==> src/rtl/ram_to_axis_reader_pkg.sv <==
// ram_to_axis_reader_pkg
// Shared types and helpers for the RAM-to-stream reader.
//   state_e  : reader FSM encoding, also exported on the debug state port
//   ceil_div : number of whole beats needed to carry a byte count
package ram_to_axis_reader_pkg;

  typedef enum logic [1:0] {
    ST_IDLE  = 2'd0,
    ST_READ  = 2'd1,
    ST_DRAIN = 2'd2,
    ST_DONE  = 2'd3
  } state_e;

  function automatic logic [31:0] ceil_div(input logic [31:0] len, input logic [31:0] bytes);
    return (len + bytes - 32'd1) / bytes;
  endfunction

endpackage

==> src/rtl/ram_to_axis_fifo.sv <==
// ram_to_axis_fifo
// Small synchronous FIFO holding read beats (data plus framing tags) until the
// stream consumer accepts them.
//   i_clk, i_rst (async, active-low)
//   i_push, i_data : write one entry (caller never pushes when full)
//   i_pop          : remove head entry (caller never pops when empty)
//   o_data         : head entry, o_count : occupancy, o_empty : no entries
module ram_to_axis_fifo #(
  parameter int WIDTH = 69,
  parameter int DEPTH = 4,
  localparam int PTR_BITS = $clog2(DEPTH),
  localparam int CNT_BITS = $clog2(DEPTH + 1)
) (
  input  logic                i_clk,
  input  logic                i_rst,
  input  logic                i_push,
  input  logic [WIDTH-1:0]    i_data,
  input  logic                i_pop,
  output logic [WIDTH-1:0]    o_data,
  output logic [CNT_BITS-1:0] o_count,
  output logic                o_empty
);

  logic [WIDTH-1:0]    mem_q [DEPTH];
  logic [WIDTH-1:0]    mem_d [DEPTH];
  logic [PTR_BITS-1:0] wr_ptr_q, wr_ptr_d;
  logic [PTR_BITS-1:0] rd_ptr_q, rd_ptr_d;
  logic [CNT_BITS-1:0] count_q, count_d;

  always_comb begin
    mem_d    = mem_q;
    wr_ptr_d = wr_ptr_q;
    rd_ptr_d = rd_ptr_q;
    count_d  = count_q;
    if (i_push) begin
      mem_d[wr_ptr_q] = i_data;
      wr_ptr_d        = wr_ptr_q + PTR_BITS'(1);
    end
    if (i_pop) begin
      rd_ptr_d = rd_ptr_q + PTR_BITS'(1);
    end
    // Push and pop together leave the occupancy unchanged.
    case ({i_push, i_pop})
      2'b10:   count_d = count_q + CNT_BITS'(1);
      2'b01:   count_d = count_q - CNT_BITS'(1);
      default: count_d = count_q;
    endcase
  end

  always_ff @(posedge i_clk or negedge i_rst) begin
    if (!i_rst) begin
      for (int i = 0; i < DEPTH; i++) mem_q[i] <= '0;
      wr_ptr_q <= '0;
      rd_ptr_q <= '0;
      count_q  <= '0;
    end else begin
      mem_q    <= mem_d;
      wr_ptr_q <= wr_ptr_d;
      rd_ptr_q <= rd_ptr_d;
      count_q  <= count_d;
    end
  end

  assign o_data  = mem_q[rd_ptr_q];
  assign o_count = count_q;
  assign o_empty = (count_q == '0);

endmodule

==> src/rtl/ram_to_axis_reader.sv <==
// ram_to_axis_reader
// On a command, reads ceil(i_len/DAT_BYTS) consecutive RAM words (address
// wrapping modulo RAM_DEPTH) and emits them as one framed stream packet.
//   i_clk, i_rst (async, active-low)
//   i_start/i_addr/i_len/i_ctl : command, accepted only while o_busy==0
//   o_busy, o_done             : command in progress / one-cycle completion pulse
//   o_state                    : FSM state for observation
//   o_ram_*/i_ram_q            : RAM read port, q valid RD_LAT cycles after en
//   o_axi_*/i_axi_rdy          : stream source
// Stream handshake: a beat transfers on a cycle where o_axi_val && i_axi_rdy;
// while o_axi_val is high and i_axi_rdy low every o_axi_* field is held, and
// o_axi_val never drops before the beat transfers.
module ram_to_axis_reader
  import ram_to_axis_reader_pkg::*;
#(
  parameter int DAT_BYTS   = 8,
  parameter int CTL_BITS   = 8,
  parameter int RAM_DEPTH  = 128,
  parameter int RD_LAT     = 2,
  parameter int LEN_BITS   = 16,
  parameter int FIFO_DEPTH = 4,
  localparam int DAT_BITS  = DAT_BYTS * 8,
  localparam int MOD_BITS  = $clog2(DAT_BYTS),
  localparam int ADDR_BITS = $clog2(RAM_DEPTH)
) (
  input  logic                 i_clk,
  input  logic                 i_rst,
  input  logic                 i_start,
  input  logic [ADDR_BITS-1:0] i_addr,
  input  logic [LEN_BITS-1:0]  i_len,
  input  logic [CTL_BITS-1:0]  i_ctl,
  output logic                 o_busy,
  output logic                 o_done,
  output logic [1:0]           o_state,
  output logic [ADDR_BITS-1:0] o_ram_a,
  output logic                 o_ram_en,
  output logic                 o_ram_re,
  output logic                 o_ram_we,
  output logic [DAT_BITS-1:0]  o_ram_d,
  input  logic [DAT_BITS-1:0]  i_ram_q,
  output logic                 o_axi_val,
  output logic                 o_axi_sop,
  output logic                 o_axi_eop,
  output logic                 o_axi_err,
  output logic [CTL_BITS-1:0]  o_axi_ctl,
  output logic [DAT_BITS-1:0]  o_axi_dat,
  output logic [MOD_BITS-1:0]  o_axi_mod,
  input  logic                 i_axi_rdy
);

  localparam int TAG_BITS = 2 + MOD_BITS;            // {sop, eop, mod}
  localparam int FIFO_W   = DAT_BITS + TAG_BITS;
  localparam int CNT_BITS = $clog2(FIFO_DEPTH + 1);

  state_e                state_q, state_d;
  logic [ADDR_BITS-1:0]  addr_q, addr_d;
  logic [LEN_BITS-1:0]   words_q, words_d;
  logic [LEN_BITS-1:0]   rd_idx_q, rd_idx_d;
  logic [CTL_BITS-1:0]   ctl_q, ctl_d;
  logic [MOD_BITS-1:0]   mod_q, mod_d;
  // Read-return pipeline: bit i set means a read issued i+1 cycles ago.
  logic [RD_LAT-1:0]     vld_q, vld_d;
  logic [TAG_BITS-1:0]   tag_q [RD_LAT];
  logic [TAG_BITS-1:0]   tag_d [RD_LAT];

  logic                  issue;
  logic                  is_last;
  logic [TAG_BITS-1:0]   issue_tag;
  logic [CNT_BITS-1:0]   in_flight;
  logic [CNT_BITS:0]     credit_used;
  logic                  credit_ok;
  logic                  fifo_push;
  logic                  fifo_pop;
  logic                  fifo_empty;
  logic                  fifo_val;
  logic [FIFO_W-1:0]     fifo_head;
  logic [CNT_BITS-1:0]   fifo_count;
  logic                  head_sop;
  logic                  head_eop;
  logic [MOD_BITS-1:0]   head_mod;
  logic [DAT_BITS-1:0]   head_dat;

  assign fifo_val = !fifo_empty;
  assign fifo_pop = fifo_val && i_axi_rdy;
  assign head_sop = fifo_head[FIFO_W-1];
  assign head_eop = fifo_head[FIFO_W-2];
  assign head_mod = fifo_head[FIFO_W-3 -: MOD_BITS];
  assign head_dat = fifo_head[DAT_BITS-1:0];

  // Credit: every read either still in the pipeline or already buffered owns
  // a FIFO slot, so a returning q always finds room.
  always_comb begin
    in_flight = '0;
    for (int i = 0; i < RD_LAT; i++) begin
      in_flight = in_flight + CNT_BITS'(vld_q[i]);
    end
    credit_used = {1'b0, in_flight} + {1'b0, fifo_count};
    credit_ok   = credit_used < (CNT_BITS + 1)'(FIFO_DEPTH);
  end

  assign is_last   = (rd_idx_q == words_q - LEN_BITS'(1));
  assign issue_tag = {(rd_idx_q == '0), is_last, (is_last ? mod_q : '0)};

  always_comb begin
    state_d  = state_q;
    addr_d   = addr_q;
    words_d  = words_q;
    rd_idx_d = rd_idx_q;
    ctl_d    = ctl_q;
    mod_d    = mod_q;
    issue    = 1'b0;
    case (state_q)
      ST_IDLE, ST_DONE: begin
        if (state_q == ST_DONE) state_d = ST_IDLE;
        if (i_start) begin
          addr_d   = i_addr;
          words_d  = LEN_BITS'(ceil_div(32'(i_len), 32'(DAT_BYTS)));
          mod_d    = MOD_BITS'(32'(i_len) % 32'(DAT_BYTS));
          ctl_d    = i_ctl;
          rd_idx_d = '0;
          state_d  = (i_len != '0) ? ST_READ : ST_DONE;
        end
      end
      ST_READ: begin
        if (credit_ok) begin
          issue    = 1'b1;
          addr_d   = (addr_q == ADDR_BITS'(RAM_DEPTH - 1)) ? '0 : addr_q + ADDR_BITS'(1);
          rd_idx_d = rd_idx_q + LEN_BITS'(1);
          if (is_last) state_d = ST_DRAIN;
        end
      end
      ST_DRAIN: begin
        if (fifo_pop && head_eop) state_d = ST_DONE;
      end
      default: state_d = ST_IDLE;
    endcase
  end

  always_comb begin
    vld_d[0] = issue;
    tag_d[0] = issue_tag;
    for (int i = 1; i < RD_LAT; i++) begin
      vld_d[i] = vld_q[i-1];
      tag_d[i] = tag_q[i-1];
    end
  end

  always_ff @(posedge i_clk or negedge i_rst) begin
    if (!i_rst) begin
      state_q  <= ST_IDLE;
      addr_q   <= '0;
      words_q  <= '0;
      rd_idx_q <= '0;
      ctl_q    <= '0;
      mod_q    <= '0;
      vld_q    <= '0;
      for (int i = 0; i < RD_LAT; i++) tag_q[i] <= '0;
    end else begin
      state_q  <= state_d;
      addr_q   <= addr_d;
      words_q  <= words_d;
      rd_idx_q <= rd_idx_d;
      ctl_q    <= ctl_d;
      mod_q    <= mod_d;
      vld_q    <= vld_d;
      for (int i = 0; i < RD_LAT; i++) tag_q[i] <= tag_d[i];
    end
  end

  // q is valid in the cycle the oldest pipeline stage is set.
  assign fifo_push = vld_q[RD_LAT-1];

  ram_to_axis_fifo #(
    .WIDTH (FIFO_W),
    .DEPTH (FIFO_DEPTH)
  ) u_fifo (
    .i_clk   (i_clk),
    .i_rst   (i_rst),
    .i_push  (fifo_push),
    .i_data  ({tag_q[RD_LAT-1], i_ram_q}),
    .i_pop   (fifo_pop),
    .o_data  (fifo_head),
    .o_count (fifo_count),
    .o_empty (fifo_empty)
  );

  assign o_busy  = (state_q == ST_READ) || (state_q == ST_DRAIN);
  assign o_done  = (state_q == ST_DONE);
  assign o_state = state_q;

  assign o_ram_a  = issue ? addr_q : '0;
  assign o_ram_en = issue;
  assign o_ram_re = issue;
  assign o_ram_we = 1'b0;
  assign o_ram_d  = '0;

  // Fields are forced to zero whenever no beat is offered.
  assign o_axi_val = fifo_val;
  assign o_axi_sop = fifo_val && head_sop;
  assign o_axi_eop = fifo_val && head_eop;
  assign o_axi_err = 1'b0;
  assign o_axi_mod = fifo_val ? head_mod : '0;
  assign o_axi_dat = fifo_val ? head_dat : '0;
  assign o_axi_ctl = fifo_val ? ctl_q : '0;

endmodule
==> config.mk <==
export PLATFORM = ihp-sg13g2
export DESIGN_NAME = ram_to_axis_reader
export DESIGN_NICKNAME = d
export VERILOG_FILES = /design/src/rtl/ram_to_axis_reader_pkg.sv /design/src/rtl/ram_to_axis_fifo.sv /design/src/rtl/ram_to_axis_reader.sv
export SDC_FILE = /design/constraint.sdc
export NUM_CORES = 1
export LEC_CHECK = 0
export ABC_AREA = 0
export BUFFER_PORTS_ARGS = -buffer_cell sg13g2_buf_2
export CAP_MARGIN = 20
export CORE_MARGIN = 35
export CORE_UTILIZATION = 52
export DETAILED_ROUTE_END_ITERATION = 8
export PLACE_DENSITY = 0.86
export SYNTH_ARGS = -nofsm -noshare
export SYNTH_HDL_FRONTEND = slang
export SYNTH_SLANG_ARGS = --single-unit
==> constraint.sdc <==
create_clock -name i_clk -period 1.6 [get_ports i_clk]
set_clock_uncertainty 0.1 [all_clocks]
set_input_delay 0.08 -clock i_clk [delete_from_list [all_inputs] [get_ports i_clk]]
set_output_delay 0.08 -clock i_clk [all_outputs]
set_load 0.02 [all_outputs]
=== After elaboration in Yosys (flattened, before gate mapping) ===
Index checks and enable logic that the tools add are counted.

* Flip-flop bits (word level): 347
* Input bits: 99
* Output and inout port bits: 157
* Logic and storage cells: 90

* Add/sub/neg operators: 11
* $lt $le $gt $ge: 4
* Equality and inequality tests: 12
* Mux-type cells: 28
* Bitwise gates (word level): 2
* Reductions and logical operators: 17

{| class="wikitable"
|+ Operators by type and width
! cell !! count
|-
| bitwise mux 276 bit || 1
|-
| two-way mux 69 bit || 3
|-
| binary-select mux 69 bit (select 2 bit) || 1
|-
| demux 69 bit (select 2 bit) || 1
|-
| two-way mux 64 bit || 1
|-
| two-way mux 16 bit || 2
|-
| one-hot mux 16 bit (2 select lines) || 1
|-
| two-way mux 7 bit || 4
|-
| subtractor 17 x 1 -> 18 bit, second input constant || 1
|-
| adder 16 x 4 -> 17 bit, second input constant || 1
|-
| adder 16 x 1 -> 16 bit, second input constant || 1
|-
| == test 16 bit || 1
|-
| zero test 16 bit || 1
|-
| nonzero test 16 bit || 1
|-
| subtractor 16 x 1 -> 16 bit, second input constant || 1
|-
| one-hot mux 7 bit (2 select lines) || 1
|-
| two-way mux 2 bit || 6
|-
| two-way mux 8 bit || 1
|-
| != test 2 bit, second input constant || 4
|-
| adder 7 x 1 -> 7 bit, second input constant || 1
|-
| == test 7 bit, second input constant || 1
|-
| == test 2 bit, second input constant || 3
|-
| greater-or-equal comparator 3 bit, second input constant || 2
|-
| two-way mux 3 bit || 2
|-
| 23 further kinds || 32
|}

=== Depth between registers and ports, before layout ===
Gate-level depths: netlist of run 1.

* Depth after elaboration: 7
* Gate-level depth with buffers: 10
* Depth with buffers taken out: 8

=== Cells and area by module ===
From an unflattened synthesis of run 1, not the netlist that was laid out.

* Cells, all modules: 1243
* Area, all modules: 30394.5 µm²

{| class="wikitable"
|+ By module, submodules not included
! module !! instances !! cells an instance !! area each (µm²) !! seq. area each (µm²)
|-
| ram_to_axis_fifo || 1 || 699 || 22709.0 || 13863.8
|-
| ram_to_axis_reader || 1 || 544 || 7685.5 || 3037.3
|}

=== Worst setup path after synthesis of run 1 ===
No wires, ideal clock.

* Kind: register to register
* From: reg words_q[0]
* To: reg state_q[1], in the netlist o_state[1]
* Library setup time: 0.116 ns
* Data arrival time: 1.503 ns
* Required time: 1.384 ns
* Setup slack: -0.119 ns
* Stages on the path, launching flop included: 10
* Path buffers: 2
* Clock period less this slack: 1.719 ns
* Cells stage by stage: dfrbpq_1 buf_16 nor4_2 nand4_1 nor3_1 mux2_2 a221oi_1 and4_1 buf_8 a21o_1

* Word-level cells in the longest chain between the ends: 4

{| class="wikitable"
|+ RTL lines
! item !! RTL line !! RTL
|-
| from (decl) || ram_to_axis_reader.sv:57 || <nowiki>logic [LEN_BITS-1:0] words_q, words_d;</nowiki>
|-
| from (signal assigned) || ram_to_axis_reader.sv:161 || <nowiki>words_q <= words_d;</nowiki>
|-
| subtractor 16 x 1 -> 16 bit || ram_to_axis_reader.sv:101 || <nowiki>assign is_last = (rd_idx_q == words_q - LEN_BITS'(1));</nowiki>
|-
| == test 16 bit || ram_to_axis_reader.sv:101 ||
|-
| named net is_last || ram_to_axis_reader.sv:67 || <nowiki>logic is_last;</nowiki>
|-
| != test 2 bit (no source line) || - ||
|-
| AND reduction 4 bit (no source line) || - ||
|-
| to (signal assigned) || ram_to_axis_reader.sv:159 || <nowiki>state_q <= state_d;</nowiki>
|-
| to (decl) || ram_to_axis_reader.sv:55 || <nowiki>state_e state_q, state_d;</nowiki>
|}

The timed path passes the listed nets, and every way through them passes these cells.
A chain may end at the register's enable or synchronous reset.

=== Final worst setup path of run 1 ===
* From: reg words_q[5]
* To: reg state_q[1], in the netlist o_state[1]

* Word-level cells in the longest chain between the ends: 4

{| class="wikitable"
|+ RTL lines
! item !! RTL line
|-
| subtractor 16 x 1 -> 16 bit || ram_to_axis_reader.sv:101
|-
| == test 16 bit || ram_to_axis_reader.sv:101
|-
| != test 2 bit (no source line) || -
|-
| AND reduction 4 bit (no source line) || -
|}

Every way passes these cells.

==> flow_summary.json, run 1 <==
{
  "seq_area_frac_synth_pct": 56.5,
  "required_ns": 1.69,
  "max_cap_viol_count": 0,
  "crit_family": "simple AND/OR/NAND/NOR gates",
  "clock_path_buffers": 3,
  "htreeDepth": 3,
  "rsz0062_at_grt": "yes",
  "fin_crit_ns": 1.61,
  "die_h_um": 310,
  "cts_sinks": 345,
  "yosysMostFrequentCell": "dfrbpq_1",
  "globalRouteTotalUtil_pct": 8.52,
  "drt_iter0_drc": 619,
  "io_buffers": 189,
  "synth.mux.area_fraction_pct": 26.6,
  "n_antenna_cell": 0,
  "cpPeakStageDelay_ns": 0.24,
  "cts_tree": "built",
  "synth_top_area_share_pct": 56.5,
  "synth-simple-area-share_pct": 7.77,
  "routed_wl_mm": 65.4,
  "hpwl_mm": 47.4,
  "drive_above_1_share_pct": 20.6,
  "p_int_w": 0.0291,
  "syn_inst": 1259,
  "synth_xor_area_share_pct": 2.13,
  "end_kind": "register",
  "start_util_pct": 53.3,
  "startpoint_type": "register",
  "synth-warning-count": 1,
  "setup_slack_ns": -0.00610,
  "routed_via_density": 6.58,
  "synth_compound_area_share_pct": 1.98,
  "clk_pin_slew_ns": 0.03,
  "worstSetupPathType": "register to register",
  "p_comb_share_pct": 35.1,
  "fin_tns_setup_ns": -0.00610,
  "synth_ff_type": "dfrbpq_1",
  "crit_fanout": 6,
  "status": "finished with violations",
  "area_growth_pct": 23.7,
  "cp.arrival_ns": 1.70,
  "placed_area_um2": 32500,
  "routed-wl-metal3_mm": 28.3,
  "yosys.area.top_type": "dfrbpq_1",
  "seqPwrFrac_pct": 46.1,
  "ant_nets": 0,
  "num-fill-cells": 2239,
  "fin_nets": 1810,
  "relSlewSlack_pct": 86.6,
  "postLayoutCellArea_um2": 37000,
  "final_hold_viol_count": 0,
  "vias": 11300,
  "synth.top_cells.by_count": "345 x dfrbpq_1, 291 x mux2_1, 150 x buf_1",
  "wl_metal2_mm": 36.1,
  "p_leak_nw": 1570,
  "hp-class": "register to register",
  "violations": "setup timing",
  "cts_made_buffers": 53,
  "io_pins": 256,
  "antenna_found_initial": 0,
  "p_switching_w": 0.0100,
  "path_buf_inv": 1,
  "grt_max_degree": 9,
  "dr_wl_metal4_mm": 1.10,
  "drv_fanout": 0,
  "grt_pass1_vias": 12100,
  "die_w_um": 310,
  "synth_comb_area_leader": "multiplexers",
  "drv_slew": 0,
  "place_congestion": 0.562,
  "switching_share_pct": 25.5,
  "setup_viol": 1,
  "grt_overflow": 0,
  "yosys.cell_types.count": 35,
  "cts_root_buffer": "buf_8",
  "die_area_um2": 96000,
  "yosys-top-cells-area": "dfrbpq_1 56%, mux2_1 18%, mux4_1 8.8%",
  "grt_first_pass_wirelength_mm": 96.9,
  "p_per_area_nw_per_um2": 1060,
  "detail_route.wl_per_cell_um": 38.2,
  "netlist_area_um2": 29900,
  "clkPwrFrac_pct": 18.9,
  "postSynthAreaPerCell_um2": 23.8,
  "taps": 0,
  "drcViolationCount": 0,
  "ys_ff_latch": 345,
  "drtPass1Iterations": 5,
  "max_freq_mhz": 623,
  "post-route-period-util_pct": 100,
  "crit_chain": "nor4_2, nand4_1, buf_2, xor2_1, nand3b_1, a221oi_1, and4_2, a21o_1",
  "cp_slowest_cell": "and4_2",
  "clk_latency_ns": 0.32,
  "worst_pin_slew_ns": 0.336,
  "core_area_um2": 56100,
  "peakVddDrop_uv": 12200,
  "fp-row-count": 62
}
[layout by cell type (no fill, tap or decap), types with 3 or more instances in the layout]
master and n:
xor2_1 14, nand3_1 21, mux4_1 69, buf_1 115, buf_8 30, o21ai_1 38, nand2b_1 3, nor3_2 3
nor2b_1 81, inv_1 29, and2_1 20, buf_16 52, dlygate4sd3_1 104, a221oi_1 4, nand4_1 7, buf_2 238
dfrbpq_2 8, a22oi_1 4, a21o_1 3, dfrbpq_1 337, mux2_1 291, nand2_1 37, nor2_1 33, tielo 66
nor3_1 21, xnor2_1 30, nor4_1 10, and4_1 4, buf_4 12, a21oi_1 10, and3_1 3
[power groups by stage]
stage          registers [W]  clock network [W]  logic [W]
6_report              0.0180            0.00738     0.0137
4_1_cts               0.0180            0.00739     0.0133
3_3_place_gp          0.0179                  0     0.0127
2_1_floorplan         0.0174                  0    0.00923
3_5_place_dp          0.0181                  0     0.0129
5_1_grt               0.0183            0.00770     0.0146
[final cells by class]
class	instances	area, µm²	area share, %
Clock inverter	1	5.44	0.0147
Timing Repair Buffer	493	5500	14.8
Multi-Input combinational cell	723	11500	31.2
Sequential cell	345	16900	45.7
Clock buffer	58	2430	6.58
Tie cell	66	479	1.29
Inverter	29	160	0.431
[routing by layer]
| layer | up-vias | share of wire, % | global-route usage, % |
|---|---|---|---|
| Metal4 | 0 | 1.7 | 0.0994 |
| Metal2 | 5508 | 55 | 21.3 |
| Metal5 | - | 0 | 0 |
| Metal1 | 5569 | - | - |
| Metal3 | 200 | 43 | 13.5 |
[timing repair]
action                                  4_1_cts  5_1_grt
pin swaps                                     3        5
gates resized for setup                      16       36
endpoints found under the setup margin       63       66
hold buffers                                104        0
endpoints found under the hold margin       299        0
setup buffers                                 3        4
[worst paths after layout]
check | startpoint | endpoint | slack (ns) | cells past startpoint
min in group asynchronous | i_rst | words_q[5] | 0.31 | 2
worst min register to register | tag_d[0] | tag_q[0] | 0.08 | 0
max in group asynchronous | i_rst | tag_d[4] | 0.36 | 6
worst max register to register | words_q[5] | o_state[1] | -0.006 | 8
worst max-delay path | words_q[5] | o_state[1] | -0.006 | 8
worst min-delay path | tag_d[0] | tag_q[0] | 0.08 | 0
[state kept, by name, summed over array words and instances, names as in the netlist]
name / count
mod_q: 3
rd_idx_q: 16
u_fifo.wr_ptr_q: 2
tag_d: 5
words_q: 14
o_state: 2
tag_q: 5
ctl_q: 8
u_fifo.o_count: 3
u_fifo.mem_q: 276
vld_q: 2
addr_q: 7
u_fifo.rd_ptr_q: 2
[metrics by stage]
stage	power [W]	utilization, %	worst slack, ns	hold WS [ns]	instances
after floorplan	0.0267	-	-0.0812	0.0770	1324
final	0.0391	66.0	-0.00610	0.0845	1715
after detailed placement	0.0310	57.9	-0.0335	0.0848	1545
after global placement	0.0306	57.9	0.0149	0.0841	1544
after CTS	0.0387	65.4	-0.0151	0.0492	1711
after global routing	0.0406	66.0	-0.116	0.0683	1715
[kinds of logic (layout without fill, tap and decap cells)]
family                    count (synthesis)  in the layout
other                                     1             66
DFF                                     345            345
AOI/OAI and AO/OA                        61             61
muxes                                   362            362
buffers and inverters                   190            581
xor gates and xnor gates                 44             44
and+or+nand+nor                         256            256
[worst register-to-register path, stage by stage, from the launching register on]
cell      delay, ns
dfrbpq_2       0.18
nor4_2         0.18
nand4_1        0.19
buf_2          0.14
xor2_1         0.09
nand3b_1       0.10
a221oi_1       0.15
and4_2         0.24
a21o_1         0.12
Note: power is estimated with default switching activity, not from simulation.
==> run 2, diff against run 1 <==
--- a/config.mk
+++ b/config.mk
@@ -10,6 +10,7 @@
 export CAP_MARGIN = 20
 export CORE_MARGIN = 35
 export CORE_UTILIZATION = 52
+export CTS_CLUSTER_DIAMETER = 80
 export DETAILED_ROUTE_END_ITERATION = 8
 export PLACE_DENSITY = 0.86
 export SYNTH_ARGS = -nofsm -noshare
==> constraint.sdc (replaced) <==
create_clock -name i_clk -period 1.6 [get_ports i_clk]
set_clock_uncertainty 0.1 [all_clocks]
set_input_delay 0.4 -clock i_clk [delete_from_list [all_inputs] [get_ports i_clk]]
set_output_delay 0.4 -clock i_clk [all_outputs]
set_load 0.02 [all_outputs]
==> flow_summary.json, run 2 (same netlist as run 1, synthesis figures left out) <==
{
  "cpPeakStageDelay_ns": 0.23,
  "r2r_slack_ns": 0,
  "fp-row-count": 62,
  "required_ns": 1.10,
  "core_area_um2": 56100,
  "globalRouteTotalUtil_pct": 8.09,
  "grt_max_degree": 9,
  "setup_viol": 79,
  "cts_sinks": 345,
  "worst_pin_slew_ns": 0.278,
  "grt_overflow": 0,
  "drtPass1Iterations": 4,
  "hp-class": "register to register",
  "drcViolationCount": 0,
  "io_buffers": 189,
  "drv_slew": 0,
  "final_common_cell": "dfrbpq_1",
  "p_comb_share_pct": 39.0,
  "die_area_um2": 96000,
  "dr_wl_metal4_mm": 1.03,
  "crit_family": "buffers and inverters",
  "hpwl_mm": 46.9,
  "max_cap_viol_count": 0,
  "vias": 10800,
  "max_freq_mhz": 570,
  "cts_root_buffer": "buf_8",
  "seqPwrFrac_pct": 43.4,
  "crit_fanout": 8,
  "p_leak_nw": 1580,
  "detail_route.wl_per_cell_um": 38.3,
  "cpMostUsedCell": "buf_16",
  "crit_chain": "buf_8, buf_16, buf_16, mux4_1, nor2b_1, buf_2",
  "grt_pass1_vias": 11500,
  "hold_buffers": 0,
  "startpoint_type": "register",
  "clk_pin_slew_ns": 0.03,
  "htreeDepth": 3,
  "place_inst": 1562,
  "fin_tns_setup_ns": -6.69,
  "io_pins": 256,
  "routed-wl-metal3_mm": 27.1,
  "wl_metal2_mm": 35.0,
  "place_congestion": 0.561,
  "drv_fanout": 0,
  "violations": "setup timing",
  "p_switching_w": 0.0103,
  "rsz0062_at_grt": "yes",
  "cp_slowest_cell": "mux4_1",
  "post-route-period-util_pct": 110,
  "reg_top3": "u_fifo.mem_q: 276 flops, rd_idx_q: 16 flops, words_q: 14 flops",
  "routed_via_density": 6.57,
  "start_util_pct": 53.3,
  "final_hold_viol_count": 0,
  "worstSetupPathType": "register to primary output",
  "clkPwrFrac_pct": 17.6,
  "routed_wl_mm": 63.1,
  "cts_tree": "built",
  "cp.arrival_ns": 1.25,
  "clk_latency_ns": 0.32,
  "fin_crit_ns": 1.75,
  "p_per_area_nw_per_um2": 1130,
  "fin_nets": 1742,
  "place_ws_ns": -0.00694,
  "ant_nets": 0,
  "antenna_found_initial": 0,
  "largest_reg_flops": 276,
  "grt_first_pass_wirelength_mm": 91.7,
  "top_register": "u_fifo.mem_q",
  "stdcell_count": 1648,
  "relSlewSlack_pct": 88.9,
  "final_cell_mix": "339 x dfrbpq_1, 291 x mux2_1, 203 x buf_2",
  "switching_share_pct": 24.8,
  "clock_path_buffers": 3,
  "path_buf_inv": 4,
  "cts_made_buffers": 53,
  "p_int_w": 0.0312,
  "n_antenna_cell": 0,
  "end_kind": "primary output",
  "drive_above_1_share_pct": 25.7,
  "die_h_um": 310,
  "die_w_um": 310,
  "taps": 0,
  "status": "finished with violations",
  "setup_slack_ns": -0.154,
  "drt_iter0_drc": 530,
  "area_growth_pct": 23.2,
  "peakVddDrop_uv": 19100
}
-- run 2: changes by cell type in the layout (fill, tap and decap cells not counted), moves of 11 or more --
cell | before | now
dlygate4sd3_1 | 104 | 0
buf_2 | 238 | 203
buf_1 | 115 | 126
nor2b_2 | 1 | 40
buf_8 | 30 | 88
nor2b_1 | 81 | 42
-- run 2: repair_timing --
item,CTS,global route
pin swaps,6,9
gates cloned,0,0
resized for setup,94,92
setup endpoints to repair,91,107
setup buffers,16,14
-- run 2: final cells by class --
class / count / area, µm²
flip-flops and latches: 345 / 16900
clock inverters: 2 / 14.5
inverters: 29 / 169
fillers: 2268 / 19300
clock buffers: 58 / 2410
multi-input cells: 723 / 11700
repair buffers: 425 / 5200
tie cells: 66 / 479
-- run 2: final timing paths --
check	start	end	cells past startpoint
max	u_fifo.rd_ptr_q[0]	o_axi_dat[32]	6
min	tag_d[4]	tag_q[4]	0
max reg2reg	words_q[5]	o_state[1]	8
min reg2reg	tag_d[4]	tag_q[4]	0
max in group asynchronous	i_rst	u_fifo.mem_q[141]	5
min in group asynchronous	i_rst	ctl_q[5]	2
-- run 2: power groups by stage --
stage               combinational [W]  sequential [W]  clock (W)
floorplan                     0.00923          0.0174          0
global placement               0.0129          0.0179          0
detailed placement             0.0131          0.0180          0
CTS                            0.0146          0.0180    0.00732
global route                   0.0171          0.0182    0.00760
finish                         0.0162          0.0180    0.00731
-- run 2: layer usage --
metal,up-vias,share of wire [%],GRT usage [%]
Metal1,5463,-,-
Metal2,5202,55,20.4
Metal3,162,43,12.7
Metal4,2,1.6,0
Metal5,-,0.011,0
-- run 2: through the flow --
step	total power, W	hold WS [ns]	utilization, %	instance area [µm²]
after global placement	0.0307	0.0850	58.3	32700
after floorplan	0.0267	0.0836	-	30400
after CTS	0.0399	0.0928	64.2	36000
final	0.0415	0.0917	65.7	36900
after detailed placement	0.0311	0.0859	58.3	32700
after global routing	0.0429	0.0943	65.7	36900
==> run 3, diff against run 2 <==
--- a/config.mk
+++ b/config.mk
@@ -9,10 +9,10 @@
 export BUFFER_PORTS_ARGS = -buffer_cell sg13g2_buf_2
 export CAP_MARGIN = 20
 export CORE_MARGIN = 35
-export CORE_UTILIZATION = 52
+export CORE_UTILIZATION = 56
 export CTS_CLUSTER_DIAMETER = 80
 export DETAILED_ROUTE_END_ITERATION = 8
-export PLACE_DENSITY = 0.86
+export PLACE_DENSITY = 0.88
 export SYNTH_ARGS = -nofsm -noshare
 export SYNTH_HDL_FRONTEND = slang
 export SYNTH_SLANG_ARGS = --single-unit
==> constraint.sdc (replaced) <==
create_clock -name i_clk -period 2 [get_ports i_clk]
set_clock_uncertainty 0.1 [all_clocks]
set_input_delay 0.5 -clock i_clk [delete_from_list [all_inputs] [get_ports i_clk]]
set_output_delay 0.5 -clock i_clk [all_outputs]
set_load 0.02 [all_outputs]
==> flow_summary.json, run 3 (same netlist as run 1, synthesis figures left out) <==
{
  "wl_metal2_mm": 31.9,
  "num-fill-cells": 2243,
  "ant_nets": 0,
  "cts_root_buffer": "buf_8",
  "core_area_um2": 52400,
  "drv_fanout": 0,
  "routed_via_density": 6.57,
  "taps": 0,
  "final_cell_mix": "342 x dfrbpq_1, 291 x mux2_1, 217 x buf_2",
  "globalRouteTotalUtil_pct": 8.25,
  "cts_tree": "built",
  "crit_fanout": 7,
  "hpwl_mm": 46.0,
  "max_cap_viol_count": 0,
  "cts_made_buffers": 54,
  "p_leak_nw": 1380,
  "required_ns": 1.40,
  "fin_crit_ns": 1.91,
  "worstSetupPathType": "register to primary output",
  "end_kind": "primary output",
  "r2r_slack_ns": 0.23,
  "final_hold_viol_count": 0,
  "final_common_cell": "dfrbpq_1",
  "max_freq_mhz": 523,
  "grt_first_pass_wirelength_mm": 87.2,
  "grt_max_degree": 9,
  "place_congestion": 0.557,
  "fin_nets": 1690,
  "hp-class": "register to register",
  "fp-row-count": 60,
  "die_area_um2": 90700,
  "post-route-period-util_pct": 95.7,
  "rr_worst_depth": 8,
  "clk_latency_ns": 0.32,
  "vias": 10500,
  "clock_path_buffers": 3,
  "htreeDepth": 3,
  "cp.arrival_ns": 1.31,
  "fin_tns_setup_ns": 0,
  "r2r-end": "o_state[1]",
  "peakVddDrop_uv": 8900,
  "drtPass1Iterations": 4,
  "largest_reg_flops": 276,
  "startpoint_type": "register",
  "finalPower_w": 0.0306,
  "clk_pin_slew_ns": 0.02,
  "place_ws_ns": 0.116,
  "detail_route.wl_per_cell_um": 36.9,
  "p_per_area_nw_per_um2": 877,
  "io_buffers": 189,
  "placed_area_um2": 32300,
  "drv_slew": 0,
  "status": "complete, no violations",
  "drcViolationCount": 0,
  "io_pins": 256,
  "r2r_start": "words_q[0]",
  "dr_wl_metal4_um": 855,
  "start_util_pct": 57.2,
  "worst_pin_slew_ns": 0.493,
  "postLayoutCellArea_um2": 34900,
  "n_antenna_cell": 0,
  "endpoint": "o_axi_dat[20]",
  "routed_wl_mm": 59.0,
  "highest_layer": "Metal5",
  "grt_pass1_vias": 11400,
  "setup_slack_ns": 0.0868,
  "antenna_found_initial": 0,
  "die_w_um": 301,
  "die_h_um": 301,
  "drive_above_1_share_pct": 19.4,
  "setup_viol": 0,
  "drt_iter0_drc": 563,
  "critPathLaunch": "u_fifo.rd_ptr_q[0]",
  "area_growth_pct": 16.5,
  "relSlewSlack_pct": 80.3,
  "cts_sinks": 345,
  "grt_overflow": 0,
  "top_register": "u_fifo.mem_q",
  "reg_top3": "u_fifo.mem_q: 276 flops, rd_idx_q: 16 flops, words_q: 14 flops",
  "routed-wl-metal3_mm": 26.3
}
==> run 3: how the worst min path moves through the flow <==
stage,from,end,slack (ns),cells past startpoint
2_1_floorplan,tag_d[0],tag_q[0],0.08,0
3_3_place_gp,tag_d[3],tag_q[3],0.08,0
3_5_place_dp,tag_d[4],tag_q[4],0.08,0
5_1_grt,tag_d[0],tag_q[0],0.09,0
6_report,tag_d[2],tag_q[2],0.09,0
4_1_cts,tag_d[4],tag_q[4],0.09,0
==> run 3: per-stage QoR <==
step | hold WS [ns] | util [%] | instances
after floorplan | 0.0836 | - | 1324
after global placement | 0.0850 | 61.6 | 1534
after detailed placement | 0.0842 | 61.6 | 1534
after CTS | 0.0913 | 66.5 | 1597
after global routing | 0.0940 | 66.6 | 1598
final | 0.0913 | 66.6 | 1598
==> run 3: per-layer routing <==
layer / up-vias / global-route usage [%]
Metal5: - / 0
Metal2: 4998 / 20.4
Metal4: 2 / 0
Metal1: 5349 / -
Metal3: 155 / 13.3
==> run 3: layout make-up <==
type | count | area (µm²) | share of cell area, %
sequential | 345 | 16900 | 48.5
multi-input combinational | 723 | 11500 | 33.0
timing repair buffer | 372 | 3320 | 9.53
clock buffer | 59 | 2460 | 7.05
tie | 66 | 479 | 1.37
inverter | 29 | 158 | 0.453
clock inverter | 4 | 25.4 | 0.0728
==> run 3: critical path, cell delays in order, from the launching register on <==
cell	delay (ns)
dfrbpq_2	0.24
buf_8	0.12
buf_2	0.15
mux4_1	0.28
nor2b_1	0.09
buf_2	0.11
==> run 3: what timing repair did <==
action,CTS,global route
hold buffers,0,0
endpoints found under the setup margin,53,31
pin swaps,0,3
setup buffers,0,1
resized for setup,15,11
==> run 3: report_power, final <==
group / switching (W) / internal [W] / total [W]
clock network: 0.00197 / 0.00391 / 0.00589
registers: 0.00109 / 0.0133 / 0.0144
logic: 0.00451 / 0.00580 / 0.0103
total: 0.00757 / 0.0230 / 0.0306
